--- config.mk ---
export PLATFORM = asap7
export DESIGN_NAME = uart_cmd_handler
export DESIGN_NICKNAME = d
export VERILOG_FILES = /design/src/rtl/uart_cmd_pkg.sv /design/src/rtl/uart_resp_tx.sv /design/src/rtl/uart_cmd_handler.sv
export SDC_FILE = /design/constraint.sdc
export NUM_CORES = 1
export LEC_CHECK = 0
export ABC_CLOCK_PERIOD_IN_PS = 340
export BUFFER_PORTS_ARGS = -buffer_cell BUFx2_ASAP7_75t_R
export CAP_MARGIN = 10
export CELL_PAD_IN_SITES_DETAIL_PLACEMENT = 1
export CELL_PAD_IN_SITES_GLOBAL_PLACEMENT = 1
export CORE_MARGIN = 1
export CORE_UTILIZATION = 43
export CORNER = TC
export CTS_CLUSTER_DIAMETER = 40
export CTS_CLUSTER_SIZE = 30
export DETAILED_ROUTE_END_ITERATION = 12
export PLACE_DENSITY = 0.75
export SLEW_MARGIN = 20
export SYNTH_ARGS = -nofsm -noshare
export SYNTH_HDL_FRONTEND = slang
export SYNTH_SLANG_ARGS = --single-unit
--- constraint.sdc ---
# times in ps, capacitances in fF
create_clock -name clk -period 340 [get_ports clk]
set_input_delay 34 -clock clk [delete_from_list [all_inputs] [get_ports clk]]
set_output_delay 34 -clock clk [all_outputs]
set_load 2 [all_outputs]
--- src/rtl/uart_cmd_pkg.sv ---
// uart_cmd_pkg: command codes, responses, FSM states and status bit map shared by the command handler.
package uart_cmd_pkg;
  localparam logic [7:0] CMD_WR_DELAY   = 8'h64;
  localparam logic [7:0] CMD_WR_WIDTH   = 8'h77;
  localparam logic [7:0] CMD_WR_PULSES  = 8'h6E;
  localparam logic [7:0] CMD_WR_SPACING = 8'h73;
  localparam logic [7:0] CMD_RD_DELAY   = 8'h44;
  localparam logic [7:0] CMD_RD_WIDTH   = 8'h57;
  localparam logic [7:0] CMD_RD_PULSES  = 8'h4E;
  localparam logic [7:0] CMD_RD_SPACING = 8'h53;
  localparam logic [7:0] CMD_ARM        = 8'h61;
  localparam logic [7:0] CMD_DISARM     = 8'h78;
  localparam logic [7:0] CMD_FIRE       = 8'h67;
  localparam logic [7:0] CMD_STATUS     = 8'h71;
  localparam logic [7:0] RSP_ACK        = 8'h6B;
  localparam logic [7:0] RSP_NAK        = 8'h3F;
  typedef enum logic [2:0] {S_IDLE, S_PAYLOAD, S_RESP, S_READ, S_TX_WAIT} state_e;
  localparam int ST_PULSE_EN = 0;
  localparam int ST_TIMEOUT  = 1;
  localparam int ST_OVERRUN  = 2;
endpackage

--- src/rtl/uart_resp_tx.sv ---
// uart_resp_tx: serialises a 1-4 byte response MSB first under the transmitter busy handshake.
module uart_resp_tx
  import uart_cmd_pkg::*;
(
  input  logic        clk,
  input  logic        rst_n,
  input  logic        start_i,
  input  logic [31:0] data_i,
  input  logic [2:0]  count_i,
  input  logic        tx_busy_i,
  output logic [7:0]  tx_data_o,
  output logic        tx_en_o,
  output logic        busy_o
);
  state_e      st_q, st_d;
  logic [31:0] sh_q, sh_d;
  logic [2:0]  cnt_q, cnt_d;
  logic [7:0]  tx_data_q, tx_data_d;
  logic        tx_en_q, tx_en_d;
  always_comb begin
    st_d      = st_q;
    sh_d      = sh_q;
    cnt_d     = cnt_q;
    tx_data_d = tx_data_q;
    tx_en_d   = 1'b0;
    case (st_q)
      S_IDLE: if (start_i) begin
        sh_d  = data_i << {3'd4 - count_i, 3'b0};
        cnt_d = count_i;
        st_d  = (count_i == 3'd1) ? S_RESP : S_READ;
      end
      S_RESP, S_READ: if (!tx_busy_i) begin
        tx_en_d   = 1'b1;
        tx_data_d = sh_q[31:24];
        sh_d      = sh_q << 8;
        cnt_d     = cnt_q - 1'b1;
        st_d      = S_TX_WAIT;
      end
      // busy only rises the cycle after tx_en, so skip one cycle before looking at it
      S_TX_WAIT: st_d = (cnt_q == 3'd0) ? S_IDLE : S_READ;
      default: st_d = S_IDLE;
    endcase
  end
  always_ff @(posedge clk or negedge rst_n)
    if (!rst_n) begin
      st_q      <= S_IDLE;
      sh_q      <= '0;
      cnt_q     <= '0;
      tx_data_q <= '0;
      tx_en_q   <= 1'b0;
    end else begin
      st_q      <= st_d;
      sh_q      <= sh_d;
      cnt_q     <= cnt_d;
      tx_data_q <= tx_data_d;
      tx_en_q   <= tx_en_d;
    end
  assign tx_data_o = tx_data_q;
  assign tx_en_o   = tx_en_q;
  assign busy_o    = st_q != S_IDLE;
endmodule

--- src/rtl/uart_cmd_handler.sv ---
// uart_cmd_handler: decodes UART command bytes into glitch configuration, arm/fire control and responses.
module uart_cmd_handler
  import uart_cmd_pkg::*;
#(
  parameter int DELAY_W        = 16,
  parameter int WIDTH_W        = 8,
  parameter int PULSES_W       = 8,
  parameter int SPACING_W      = 16,
  parameter int TIMEOUT_CYCLES = 500000
) (
  input  logic                 clk,
  input  logic                 rst_n,
  input  logic [7:0]           rx_data_i,
  input  logic                 rx_valid_i,
  output logic [7:0]           tx_data_o,
  output logic                 tx_en_o,
  input  logic                 tx_busy_i,
  output logic [DELAY_W-1:0]   delay_o,
  output logic [WIDTH_W-1:0]   width_o,
  output logic [PULSES_W-1:0]  num_pulses_o,
  output logic [SPACING_W-1:0] pulse_spacing_o,
  output logic                 pulse_en_o,
  output logic                 trigger_o
);
  localparam int TMO_W = $clog2(TIMEOUT_CYCLES + 1);
  localparam logic [2:0] DELAY_B   = 3'(DELAY_W / 8);
  localparam logic [2:0] WIDTH_B   = 3'(WIDTH_W / 8);
  localparam logic [2:0] PULSES_B  = 3'(PULSES_W / 8);
  localparam logic [2:0] SPACING_B = 3'(SPACING_W / 8);
  localparam logic [TMO_W-1:0] TMO_LAST = TMO_W'(TIMEOUT_CYCLES - 1);
  localparam logic [TMO_W-1:0] TMO_MAX  = '1;
  state_e               state_q, state_d;
  logic [1:0]           tgt_q, tgt_d;
  logic [2:0]           cnt_q, cnt_d;
  logic [23:0]          pay_q, pay_d;
  logic [TMO_W-1:0]     tmo_q, tmo_d;
  logic [DELAY_W-1:0]   delay_q, delay_d;
  logic [WIDTH_W-1:0]   width_q, width_d;
  logic [PULSES_W-1:0]  pulses_q, pulses_d;
  logic [SPACING_W-1:0] spacing_q, spacing_d;
  logic                 pulse_en_q, pulse_en_d;
  logic                 trigger_q, trigger_d;
  logic                 ovr_q, ovr_d;
  logic                 tflag_q, tflag_d;
  logic                 start, ser_busy;
  logic [31:0]          rsp_data, wr_word;
  logic [2:0]           rsp_cnt;
  logic [7:0]           status;
  assign wr_word = {pay_q, rx_data_i};
  always_comb begin
    status              = '0;
    status[ST_PULSE_EN] = pulse_en_q;
    status[ST_TIMEOUT]  = tflag_q;
    status[ST_OVERRUN]  = ovr_q;
  end
  always_comb begin
    state_d    = state_q;
    tgt_d      = tgt_q;
    cnt_d      = cnt_q;
    pay_d      = pay_q;
    tmo_d      = '0;
    delay_d    = delay_q;
    width_d    = width_q;
    pulses_d   = pulses_q;
    spacing_d  = spacing_q;
    pulse_en_d = pulse_en_q;
    trigger_d  = 1'b0;
    ovr_d      = ovr_q;
    tflag_d    = tflag_q;
    start      = 1'b0;
    rsp_data   = {24'd0, RSP_NAK};
    rsp_cnt    = 3'd1;
    case (state_q)
      S_IDLE: if (rx_valid_i) begin
        if (ser_busy) ovr_d = 1'b1;
        else begin
          start = 1'b1;
          case (rx_data_i)
            CMD_WR_DELAY:   begin start = 1'b0; tgt_d = 2'd0; cnt_d = DELAY_B;   state_d = S_PAYLOAD; end
            CMD_WR_WIDTH:   begin start = 1'b0; tgt_d = 2'd1; cnt_d = WIDTH_B;   state_d = S_PAYLOAD; end
            CMD_WR_PULSES:  begin start = 1'b0; tgt_d = 2'd2; cnt_d = PULSES_B;  state_d = S_PAYLOAD; end
            CMD_WR_SPACING: begin start = 1'b0; tgt_d = 2'd3; cnt_d = SPACING_B; state_d = S_PAYLOAD; end
            CMD_RD_DELAY:   begin rsp_data = 32'(delay_q);   rsp_cnt = DELAY_B;   end
            CMD_RD_WIDTH:   begin rsp_data = 32'(width_q);   rsp_cnt = WIDTH_B;   end
            CMD_RD_PULSES:  begin rsp_data = 32'(pulses_q);  rsp_cnt = PULSES_B;  end
            CMD_RD_SPACING: begin rsp_data = 32'(spacing_q); rsp_cnt = SPACING_B; end
            CMD_ARM:        begin pulse_en_d = 1'b1; rsp_data = {24'd0, RSP_ACK}; end
            CMD_DISARM:     begin pulse_en_d = 1'b0; rsp_data = {24'd0, RSP_ACK}; end
            CMD_FIRE: begin
              trigger_d = pulse_en_q;
              rsp_data  = {24'd0, pulse_en_q ? RSP_ACK : RSP_NAK};
            end
            CMD_STATUS: begin rsp_data = {24'd0, status}; ovr_d = 1'b0; tflag_d = 1'b0; end
            default: ;
          endcase
        end
      end
      S_PAYLOAD: if (rx_valid_i) begin
        pay_d = wr_word[23:0];
        cnt_d = cnt_q - 1'b1;
        if (cnt_q == 3'd1) begin
          delay_d   = (tgt_q == 2'd0) ? DELAY_W'(wr_word)   : delay_q;
          width_d   = (tgt_q == 2'd1) ? WIDTH_W'(wr_word)   : width_q;
          pulses_d  = (tgt_q == 2'd2) ? PULSES_W'(wr_word)  : pulses_q;
          spacing_d = (tgt_q == 2'd3) ? SPACING_W'(wr_word) : spacing_q;
          start     = 1'b1;
          rsp_data  = {24'd0, RSP_ACK};
          state_d   = S_IDLE;
        end
      end else if (tmo_q == TMO_LAST) begin
        tflag_d = 1'b1;
        start   = 1'b1;
        state_d = S_IDLE;
      end else tmo_d = (tmo_q == TMO_MAX) ? tmo_q : tmo_q + 1'b1;
      default: state_d = S_IDLE;
    endcase
  end
  always_ff @(posedge clk or negedge rst_n)
    if (!rst_n) begin
      state_q    <= S_IDLE;
      tgt_q      <= '0;
      cnt_q      <= '0;
      pay_q      <= '0;
      tmo_q      <= '0;
      delay_q    <= '0;
      width_q    <= '0;
      pulses_q   <= '0;
      spacing_q  <= '0;
      pulse_en_q <= 1'b0;
      trigger_q  <= 1'b0;
      ovr_q      <= 1'b0;
      tflag_q    <= 1'b0;
    end else begin
      state_q    <= state_d;
      tgt_q      <= tgt_d;
      cnt_q      <= cnt_d;
      pay_q      <= pay_d;
      tmo_q      <= tmo_d;
      delay_q    <= delay_d;
      width_q    <= width_d;
      pulses_q   <= pulses_d;
      spacing_q  <= spacing_d;
      pulse_en_q <= pulse_en_d;
      trigger_q  <= trigger_d;
      ovr_q      <= ovr_d;
      tflag_q    <= tflag_d;
    end
  uart_resp_tx u_resp_tx (
    .clk      (clk),
    .rst_n    (rst_n),
    .start_i  (start),
    .data_i   (rsp_data),
    .count_i  (rsp_cnt),
    .tx_busy_i(tx_busy_i),
    .tx_data_o(tx_data_o),
    .tx_en_o  (tx_en_o),
    .busy_o   (ser_busy)
  );
  assign delay_o         = delay_q;
  assign width_o         = width_q;
  assign num_pulses_o    = pulses_q;
  assign pulse_spacing_o = spacing_q;
  assign pulse_en_o      = pulse_en_q;
  assign trigger_o       = trigger_q;
endmodule

[Yosys cells after proc, flatten, opt, wreduce, memory -nomap -nowiden]
Cells that the tools add are included.
Word-level totals
  register bits: 134
  output and inout port bits: 59
Operators by class
  add/sub/neg operators: 4
  equal/unequal tests: 36
  shift operators: 1
  multiplexer cells: 60
  bitwise gates (word level): 2
  reduce and logical (&&, ||, !) cells: 30
Operators with widths (number)
  case mux 16 bit (7 select lines): 1
  == test 8 x 7 -> 1 bit (second input constant): 12
  2-to-1 mux 19 bit: 4
  2-to-1 mux 32 bit: 2
  case mux 32 bit (2 select lines): 1
  2-to-1 mux 3 bit: 13
  == test 19 bit (second input constant): 2
  2-to-1 mux 16 bit: 2
  case mux 16 bit (2 select lines): 1
  << shifter 16 x 6 -> 32 bit: 1
  case mux 3 bit (2 select lines): 4
  AND reduction 4 bit: 6
  2-to-1 mux 7 bit: 3
  adder 19 x 1 -> 19 bit (second input constant): 1
  2-to-1 mux 1 bit: 19
  inequality test 2 bit (second input constant): 8
  2-to-1 mux 2 bit: 5
  AND reduction 5 bit: 2
  OR reduction 2 bit: 5
  logical NOT 3 bit: 3
  inequality test 3 bit (second input constant): 3
  case mux 3 bit (3 select lines): 1
  case mux 2 bit (4 select lines): 1
  nonzero test 2 bit: 4
  18 further kinds: 29

[Depth between registers and ports, before layout]
Gate-level depths: netlist of the first run.
  depth in word-level cells: 10
  depth in mapped cells: 11
  gate-level depth less buffers: 7

[Modules after synthesis]
Synthesis of the first run repeated with hierarchy kept, for this count alone.
Second synthesis, totals
  cell total of the unflattened synthesis: 843
  area, all modules: 114.876 um^2
Modules (own cells, without submodules)
  uart_cmd_handler: instances 1, cells each 505, area an instance 69.240 um^2, seq. area each 32.222 um^2
  uart_resp_tx: instances 1, cells each 338, area an instance 45.635 um^2, seq. area each 17.817 um^2

[Worst setup path before layout of the first run]
No wires, ideal clock.
  path kind: reg-to-reg
  from: reg tmo_q[2]
  to: reg tmo_q[7]
  setup time: 18.5 ps
  data arrival time: 350.7 ps
  required time: 321.5 ps
  path slack: -29.3 ps
  stages on the path, launching flop included: 10
  buffers on the path: 2
  clock period less this slack: 369.3 ps
  path through: DFFASRHQNx1 > OR5x1 > OR3x1 > OR5x1 > BUFx6f > NOR3x2 > BUFx6f > OR2x6 > XOR2x1 > AND2x4
On the way
  word-level cells in the longest chain between the ends: 5
Ends and longest elaborated chain
  from (decl): RTL line uart_cmd_handler.sv:36  | logic [TMO_W-1:0] tmo_q, tmo_d;
  from (signal assigned): RTL line uart_cmd_handler.sv:138  | tmo_q <= tmo_d;
  adder 19 x 1 -> 19 bit: RTL line uart_cmd_handler.sv:114  | end else tmo_d = (tmo_q == TMO_MAX) ? tmo_q : tmo_q + 1'b1;
  2-to-1 mux 19 bit: RTL line uart_cmd_handler.sv:114
  2-to-1 mux 19 bit: RTL line uart_cmd_handler.sv:110  | end else if (tmo_q == TMO_LAST) begin
  2-to-1 mux 19 bit: RTL line uart_cmd_handler.sv:98  | S_PAYLOAD: if (rx_valid_i) begin
  2-to-1 mux 19 bit: RTL line uart_cmd_handler.sv:73  | case (state_q)
Several ways; a longest one is shown, not always the timed one. The select of a mux whose other input is x is not followed.
A chain may end at the register's enable or synchronous reset.

[Worst setup path after layout of the first run]
  from: reg tmo_q[2]
  to: reg tmo_q[12]
Same word-level chain as after synthesis.

==> results.yml, run 1 <==
clock_tree:
  cts.sinks: 116
  clk_latency_ps: 85
  h-tree-depth: 4
  tritoncts: "built"
  clockBufferDepth: 2
  numCtsBuffers: 17
  cts.clk_slew.worst_paths_ps: 15
  cts_root_buf: "BUFx4"
sta:
  slew_violations: 0
  holdWs_ps: -5.14
  max_slew.worst_pin.slew_ps: 223
  tns_ps: 0
  rsz0062_at_grt: "true"
  period_share_pct: 99.8
  fin_crit_ps: 339
  fin_skew_ps: 5.81
  timing.final.hold_violations: 1
  setup_viol: 0
  slew_headroom_pct: 30.3
  fmax_mhz: 2950
routing:
  wl_m4_um: 189
  ant_nets: 0
  vias: 6769
  finalWirelength_um: 2170
  viasPerCell: 6.99
  drc: 0
  m3WireLength_um: 1100
  routedWlPerCell_um: 2.25
  drt-m2-wl_um: 815
  dr.pass1.iters: 3
  drt_iter0_drc: 183
floorplanning:
  io_pins: 71
  die_area_um2: 270
  fp.dieW_um: 16.4
  start_util_pct: 43.6
  row_count: 53
  die_y_um: 16.4
  core-area_um2: 206
final_layout:
  num-nets-final: 861
  fill_cells: 1432
  synthToLayoutAreaGrowth_pct: 24.5
  drive_above_1_share_pct: 31.9
  final_util_pct: 54.2
  final_cells: 968
  n_antenna_cell: 0
power:
  power_leakage_uw: 0.0847
  vdd_drop_max_mv: 4.03
  clkPwrFrac_pct: 30.2
  net-switching-power_uw: 547
  seqPwrFrac_pct: 35.4
  p_sw_share_pct: 37.0
  p_int_uw: 933
  power_density_mw_per_mm2: 13300
  combPwrFrac_pct: 34.4
grt:
  grt_pass1_wl_um: 3410
  gr-total-overflow: 0
  grt.total_usage_pct: 10.1
  grt_max_degree: 117
  grt_pass1_vias: 6554
placement:
  dp_hpwl_um: 1580
  numPortBuffers: 70
  gp_congestion: 0.578
  dp.cells: 917
yosys:
  synth_top_area_share_pct: 49.1
  ys_types: 41
  netlist_area_um2: 89.5
  synth_seq_area_share_pct: 49.1
  async_flop_share_pct: 100
  synthCells: 618
  synth.avg_cell_area_um2: 0.145
  ys_top_cells_by_area: "DFFASRHQNx1 49%, AO21x1 5.3%, INVx1 4.6%"
  synth-main-ff-cell: "DFFASRHQNx1"
  synth_seq_cells: 116
  ys.warnings.count: 1
  yosysTopAreaCell: "DFFASRHQNx1"
critical_path:
  cpMaxStageDelayCell: "DFFASRHQNx1"
  reg2reg_depth: 7
  path_class: "flop to flop"
  endpoint_kind: "flop"
  slowest_delay_ps: 66
  r2r_start: "tmo_q[2]$_DFFE_PN0P_"
  path_cells: "OR5x1 -> OR3x1 -> OR5x1 -> NOR3x2 -> OR4x1 -> XNOR2x2 -> AND2x2"
  cp.required_ps: 404
  rr_endpoint: "tmo_q[12]$_DFFE_PN0P_"
  arrival_ps: 404
  crit_top_cell: "OR5x1"
  reg2reg_slack_ps: 0.6
  path_max_fanout: 5
  start_kind: "flop"
hold_path:
  min_path_type: "primary input to asynchronous set/reset pin"
outcome:
  violations: "hold timing"
  status: "finished with violations"
flow_run:
  max-cap-violations: 0
registers in the layout (all words and copies together), names as in the netlist:
register	flops
cnt_q	3
delay_o	16
num_pulses_o	8
ovr_q	1
pay_q	8
pulse_en_o	1
pulse_spacing_o	16
state_q	1
tflag_q	1
tgt_q	2
tmo_q	19
trigger_o	1
u_resp_tx.cnt_q	3
u_resp_tx.sh_q	16
u_resp_tx.st_q	3
u_resp_tx.tx_data_o	8
u_resp_tx.tx_en_o	1
width_o	8
cells in the final DEF, fill, tap and decap left out, drive strengths merged:
cell,instances
AND2,36
AND3,25
AND4,14
AND5,2
AO21,54
AO22,4
AO221,5
AO222,1
AO31,1
AO32,11
AO33,1
AOI21,8
AOI211,2
AOI22,6
AOI221,1
BUF,146
CKINVDC,4
DFFASRHQN,116
INV,105
NAND2,44
NAND3,3
NOR2,35
NOR3,3
OA21,32
OA211,13
OA22,11
OA222,5
OAI21,9
OAI22,6
OR2,7
OR3,18
OR4,8
OR5,3
TIEHI,116
XNOR2,3
XOR2,4
cell usage after synthesis (8+ instances only):
| cell | n |
|---|---|
| AOI21x1 | 8 |
| AO21x1 | 54 |
| AND2x2 | 35 |
| AND3x1 | 25 |
| AND4x1 | 14 |
| OA21x2 | 32 |
| NOR2x1 | 35 |
| OR3x1 | 18 |
| INVx1 | 95 |
| OR4x1 | 8 |
| BUFx2 | 27 |
| AO32x1 | 11 |
| OA22x2 | 11 |
| OA211x2 | 13 |
| NAND2x1 | 44 |
| OAI21x1 | 9 |
| DFFASRHQNx1 | 116 |
power groups by stage:
| stage | logic, µW | registers (µW) | clock network, µW |
|---|---|---|---|
| 3_3_place_gp | 489 | 528 | 0 |
| 6_report | 509 | 524 | 447 |
| 3_5_place_dp | 498 | 532 | 0 |
| 2_1_floorplan | 391 | 520 | 0 |
| 4_1_cts | 502 | 524 | 451 |
| 5_1_grt | 535 | 529 | 465 |
cells by family after synthesis:
| logic type | after synthesis | synth area share, % |
|---|---|---|
| XOR/XNOR | 7 | 1.27 |
| AND/OR/NAND/NOR | 197 | 20.5 |
| AO/OA/AOI/OAI | 170 | 21.6 |
| flip-flops | 116 | 49.1 |
| other | 1 | 0.0489 |
| buffers and inverters | 127 | 7.46 |
layout make-up:
type / instances / area (µm²) / area share (%)
multi-input combinational: 375 / 39.1 / 35.1
sequential: 116 / 44.0 / 39.5
clock buffer: 18 / 3.57 / 3.21
tie: 116 / 5.07 / 4.55
clock inverter: 14 / 2.27 / 2.04
inverter: 95 / 4.16 / 3.73
timing repair buffer: 128 / 10.1 / 9.11
tap: 106 / 3.09 / 2.77
per-stage QoR:
step | setup WS, ps | instance area (µm²) | power, µW
final | 0.647 | 111 | 1480
after CTS | 3.33 | 111 | 1480
after detailed placement | -6.40 | 104 | 1030
after global placement | 1.32 | 104 | 1020
after floorplan | -29.2 | 94.6 | 912
after global routing | -7.07 | 111 | 1530
repair_timing:
item | in CTS | in global routing
pin swaps | 3 | 4
setup endpoints to repair | 4 | 11
cloned | 1 | 0
hold buffers | 12 | 3
gates resized for setup | 0 | 2
hold endpoints to repair | 140 | 4
setup buffers | 1 | 2
worst max-delay path: cells and delay by family, from the launching register on:
kind | cells | cell delay, ps
simple gates | 6 | 226
xor+xnor | 1 | 27
flops | 1 | 66
how the worst max path moves through the flow:
stage                               from               endpoint  slack, ps  cells past startpoint
global placement    tmo_q[3]$_DFFE_PN0P_   tmo_q[9]$_DFFE_PN0P_          1                      8
global route        tmo_q[2]$_DFFE_PN0P_  tmo_q[12]$_DFFE_PN0P_         -7                      7
floorplan           tmo_q[2]$_DFFE_PN0P_   tmo_q[7]$_DFFE_PN0P_        -29                      9
CTS                 tmo_q[2]$_DFFE_PN0P_  tmo_q[12]$_DFFE_PN0P_          3                      7
finish              tmo_q[2]$_DFFE_PN0P_  tmo_q[12]$_DFFE_PN0P_        0.6                      7
detailed placement  tmo_q[2]$_DFFE_PN0P_   tmo_q[2]$_DFFE_PN0P_         -6                      7
per-layer routing:
layer | GRT usage [%] | share of wire (%)
M7 | 0 | 0
M6 | 0 | 0
M5 | 2.31 | 3.0
M3 | 20.8 | 51
M4 | 3.12 | 8.7
M2 | 23.0 | 37
(Power assumes the default switching activity.)
==> inputs of run 2 (changes only) <==
- CORE_UTILIZATION: 43 -> 35
- PLACE_DENSITY: 0.75 -> 0.64
==> run 2 against run 1 <==
The flow now finishes without violations. Wire length up 1.6%. Non-clock buffer count rose by 6. Register-to-register slack improved by 6 ps. Hold slack improved by 7.5 ps. Global-route usage down 1.6 points. Clock skew increased by 0.29 ps. Total power shrank 0.37%. Combinational power rose by 1%. Critical endpoint unchanged.
==> results.yml, run 2 (synthesized netlist as in run 1, its figures left out) <==
grt:
  grt_pass1_wl_um: 3480
  use_m3_pct: 17.8
  gr-total-overflow: 0
  grt_max_degree: 117
  m2_usage_pct: 19.9
  grt_util_m4_pct: 2.14
  grt_pass1_vias: 6422
  grt.total_usage_pct: 8.45
  grt_busiest_layer: "M2"
critical_path:
  rr_endpoint: "tmo_q[12]$_DFFE_PN0P_"
  start_kind: "flop"
  path_class: "flop to flop"
  cpMaxStageDelayCell: "DFFASRHQNx1"
  path_buf_inv: 0
  endpoint_kind: "flop"
  reg2reg_depth: 7
  path_max_fanout: 5
  cp.required_ps: 403
  slowest_delay_ps: 65
  crit_top_cell: "OR5x1"
  r2r_start: "tmo_q[3]$_DFFE_PN0P_"
  path_cells: "OR5x1 -> OR3x1 -> OR5x1 -> NOR3x2 -> OR4x1 -> XNOR2x2 -> AND2x2"
  arrival_ps: 397
  path_delay_family: "simple AND/OR/NAND/NOR gates"
  reg2reg_slack_ps: 7
final_layout:
  layout_common_cells: "116 x DFFASRHQNx1, 116 x TIEHIx1, 95 x INVx1, 83 x BUFx2, 54 x AO21x1"
  registers.top_by_ff_count: "tmo_q"
  largest_register_ffs: 19
  n_antenna_cell: 0
  synthToLayoutAreaGrowth_pct: 24.6
  num-nets-final: 867
  drive_above_1_share_pct: 32.4
routing:
  routedWlPerCell_um: 2.24
  drt_iter0_drc: 121
  vias: 6800
  drc: 0
  finalWirelength_um: 2210
  viasPerCell: 6.91
  dr.pass1.iters: 4
  ant_nets: 0
placement:
  gp_congestion: 0.587
  numPortBuffers: 70
  dp_hpwl_um: 1640
outcome:
  status: "completed"
power:
  power_density_mw_per_mm2: 13200
  combPwrFrac_pct: 35.0
  vdd_drop_max_mv: 4.97
  total_power_uw: 1470
  net-switching-power_uw: 537
  p_int_uw: 937
  clkPwrFrac_pct: 29.6
  p_sw_share_pct: 36.4
  power_leakage_uw: 0.0857
  seqPwrFrac_pct: 35.4
sta:
  slew_headroom_pct: 38.5
  setup_viol: 0
  fin_skew_ps: 6.10
  period_share_pct: 98.1
  max_slew.worst_pin.slew_ps: 197
  slew_violations: 0
  fmax_mhz: 3000
  tns_ps: 0
  rsz0062_at_grt: "false"
  fin_crit_ps: 333
  timing.final.hold_violations: 0
hold_path:
  min_path_type: "primary input to flop"
  min_from: "rx_data_i[2]"
  holdPathEnd: "pay_q[2]$_DFFE_PN0P_"
  min_path_cells: 3
clock_tree:
  numCtsBuffers: 17
  cts_root_buf: "BUFx4"
  tritoncts: "built"
  clockBufferDepth: 2
  cts.clk_slew.worst_paths_ps: 15
  h-tree-depth: 4
  clk_latency_ps: 84
  cts.sinks: 116
floorplanning:
  core-area_um2: 249
  die_y_um: 18.0
  fp.dieW_um: 18.0
  row_count: 58
  io_pins: 71
  start_util_pct: 35.9
  die_area_um2: 324
flow_run:
  max-cap-violations: 0
==> run 2: changes by cell type in the layout (fill, tap and decap cells not counted), sizes merged <==
cell	before	now
BUF	146	153
CKINVDC	4	1
INV	105	107
==> run 2: power by group through the flow <==
stage	registers (µW)	clock network, µW	logic (µW)
6_report	521	437	516
4_1_cts	522	442	513
5_1_grt	528	455	546
3_3_place_gp	528	0	501
3_5_place_dp	530	0	507
2_1_floorplan	520	0	391
==> run 2: metal layers <==
metal / vias up / routed length, µm / part of all wire [%]
M1: 2469 / - / -
M2: 3930 / 880 / 40
M3: 345 / 1130 / 51
M4: 56 / 157 / 7.1
M5: 0 / 38 / 1.7
M6: 0 / 0 / 0
M7: - / 0 / 0
==> run 2: metrics by stage <==
stage	instance area (µm²)	utilization, %	std cells	hold WS, ps	setup slack [ps]
floorplan	94.6	-	733	12.8	-29.2
finish	112	44.7	984	2.35	6.57
detailed placement	105	42.1	936	55.8	-5.03
CTS	111	44.6	983	0.336	1.21
global route	112	44.7	984	0.192	0.217
global placement	105	42.1	936	55.3	-0.697
==> run 2: worst max path at each step <==
stage,to,slack (ps),startpoint,cells after the start
3_5_place_dp,tmo_q[2]$_DFFE_PN0P_,-5,tmo_q[3]$_DFFE_PN0P_,7
6_report,tmo_q[12]$_DFFE_PN0P_,7,tmo_q[3]$_DFFE_PN0P_,7
5_1_grt,tmo_q[9]$_DFFE_PN0P_,0.2,tmo_q[3]$_DFFE_PN0P_,7
3_3_place_gp,tmo_q[9]$_DFFE_PN0P_,-0.7,tmo_q[3]$_DFFE_PN0P_,7
4_1_cts,u_resp_tx.cnt_q[2]$_DFFE_PN0P_,1,tmo_q[12]$_DFFE_PN0P_,7
2_1_floorplan,tmo_q[7]$_DFFE_PN0P_,-29,tmo_q[2]$_DFFE_PN0P_,9
==> run 2: area by class of cell <==
class                      instances  area [µm²]
fill                            1619         138
multi-input combinational        375        39.1
sequential                       116        44.0
clock inverter                    13        1.43
clock buffer                      19        3.65
tie                              116        5.07
inverter                          95        4.16
tap                              116        3.38
timing repair buffer             134        10.8
==> run 2: worst register-to-register path: stages (launching register included) <==
cell and delay (ps):
DFFASRHQNx1 65, OR5x1 54, OR3x1 35, OR5x1 59, NOR3x2 26, OR4x1 30, XNOR2x2 27, AND2x2 19
==> run 2: timing repair <==
action                                  in CTS  in global routing
resized for setup                            0                  2
setup buffers                                2                  0
gates cloned                                 1                  0
endpoints found under the setup margin       4                  5
hold buffers                                12                  1
hold endpoints to repair                   142                  3
pin swaps                                    2                  3
==> inputs of run 3 (changes only) <==
- BUFFER_PORTS_ARGS: -buffer_cell BUFx2_ASAP7_75t_R -> -buffer_cell BUFx4_ASAP7_75t_R
==> run 3 against run 2 <==
Clock power up 2%. Non-clock buffer count up 4. Core utilization up 0.85 points. Cell area up 1.9%. Sequential share of layout area down 0.74 points. Combinational power up 4%. Cell count up 0.41%. Sequential power about the same. Maximum frequency down 0.94%. Register-to-register slack worse by 3 ps.
==> results.yml, run 3 (synthesized netlist as in run 1, its figures left out) <==
power:
  power_density_mw_per_mm2: 13200
  power_leakage_uw: 0.0916
  vdd_drop_max_mv: 6.18
sta:
  slew_violations: 0
  timing.final.hold_violations: 0
  period_share_pct: 99.0
  holdWs_ps: 2.60
  rsz0062_at_grt: "true"
  setup_viol: 0
  fin_skew_ps: 6.51
  timing.final.ws_setup_ps: 3.41
  max_slew.worst_pin.slew_ps: 226
  fmax_mhz: 2970
  slew_headroom_pct: 29.4
  fin_crit_ps: 337
critical_path:
  slowest_delay_ps: 64
  path_delay_family: "simple AND/OR/NAND/NOR gates"
  cp.required_ps: 415
  path_cells: "OR5x1 -> OR3x1 -> OR5x1 -> NOR3x2 -> OR4x1 -> XNOR2x2 -> AND2x2"
  arrival_ps: 412
  start_kind: "flop"
  crit_top_cell: "OR5x1"
  path_class: "flop to flop"
  endpoint_kind: "flop"
  path_buf_inv: 0
  cpMaxStageDelayCell: "DFFASRHQNx1"
  path_max_fanout: 6
outcome:
  status: "completed"
placement:
  gp_congestion: 0.593
  detailed_place.area_um2: 107
  dp.cells: 936
  numPortBuffers: 70
  dp_hpwl_um: 1680
  place_ws_ps: -6.89
final_layout:
  final_util_pct: 45.6
  n_antenna_cell: 0
  layout_common_cells: "116 x DFFASRHQNx1, 116 x TIEHIx1, 95 x INVx1, 71 x BUFx4, 54 x AO21x1"
  num-nets-final: 871
  largest_register_ffs: 19
  registers.top_by_ff_count: "tmo_q"
  synthToLayoutAreaGrowth_pct: 27.0
  drive_above_1_share_pct: 32.7
  final_cells: 988
  fin_area_um2: 114
floorplanning:
  core-area_um2: 249
  die_area_um2: 324
  start_util_pct: 35.9
  fp.dieW_um: 18.0
  die_y_um: 18.0
  io_pins: 71
  row_count: 58
routing:
  vias: 6819
  ant_nets: 0
  viasPerCell: 6.90
  dr.pass1.iters: 4
  drt_iter0_drc: 186
  drc: 0
  finalWirelength_um: 2280
  routedWlPerCell_um: 2.31
clock_tree:
  h-tree-depth: 4
  cts.sinks: 116
  clk_latency_ps: 85
  clockBufferDepth: 2
  numCtsBuffers: 17
  tritoncts: "built"
  cts.clk_slew.worst_paths_ps: 16
  cts_root_buf: "BUFx4"
grt:
  use_m3_pct: 17.7
  grt_busiest_layer: "M2"
  grt_util_m4_pct: 2.02
  gr-total-overflow: 0
  grt_pass1_vias: 6492
  grt_pass1_wl_um: 3540
  grt.total_usage_pct: 8.67
  grt_max_degree: 46
  m2_usage_pct: 20.8
hold_path:
  min_path_type: "primary input to flop"
flow_run:
  max-cap-violations: 0
==> run 3: cell count changes in the layout (fill, tap and decap cells not counted), sizes merged <==
cell / previous run / this run
INV: 107 / 108
BUF: 153 / 157
CKINVDC: 1 / 0
==> run 3: metal layers <==
layer	share of wire, %	wire, µm	up-vias
M7	0	0	-
M2	40	919	3904
M5	1.8	41	0
M4	8.0	183	62
M6	0	0	0
M1	-	-	2478
M3	50	1140	375
==> run 3: report_power, final <==
group	total [µW]	switching, µW	internal (µW)
logic	535	268	267
registers	521	68.9	452
clock network	446	198	248
==> run 3: cell type report <==
cell class / count / area [µm²]
Timing Repair Buffer: 138 / 13.1
Tap cell: 116 / 3.38
Sequential cell: 116 / 44.0
Fill cell: 1629 / 136
Inverter: 95 / 4.16
Clock inverter: 13 / 1.22
Clock buffer: 19 / 3.75
Tie cell: 116 / 5.07
Multi-Input combinational cell: 375 / 39.1
==> run 3: timing repair <==
item                       CTS  global route
setup buffers                2             4
hold endpoints to repair    78             0
cloned                       1             0
pin swaps                    4             5
hold buffers                13             0
resized for setup            0             1
setup endpoints to repair    5             7
==> run 3: worst reg2reg max path, stage delays in order (launching register included) <==
cell,delay [ps]
DFFASRHQNx1,64
OR5x1,54
OR3x1,35
OR5x1,59
NOR3x2,29
OR4x1,30
XNOR2x2,39
AND2x2,19
==> run 3: worst paths after layout <==
| check | start | end | slack, ps | cells after the start |
|---|---|---|---|---|
| setup / recovery | tmo_q[3]$_DFFE_PN0P_ | tmo_q[12]$_DFFE_PN0P_ | 3 | 7 |
| hold / removal | tx_busy_i | u_resp_tx.st_q[2]$_DFFE_PN0P_ | 3 | 4 |
| setup reg to reg | tmo_q[3]$_DFFE_PN0P_ | tmo_q[12]$_DFFE_PN0P_ | 3 | 7 |
| hold reg to reg | u_resp_tx.sh_q[16]$_DFFE_PN0P_ | u_resp_tx.sh_q[16]$_DFFE_PN0P_ | 56 | 1 |
| max in group asynchronous | rst_n | num_pulses_o[7]$_DFFE_PN0P_ | 195 | 6 |
| min in group asynchronous | rst_n | delay_o[6]$_DFFE_PN0P_ | 15 | 5 |
==> run 3: stage by stage <==
step	power, µW	TNS [ps]
finish	1500	0
CTS	1510	0
detailed placement	1060	-29.6
global route	1550	-28.4
global placement	1050	0
floorplan	912	-134
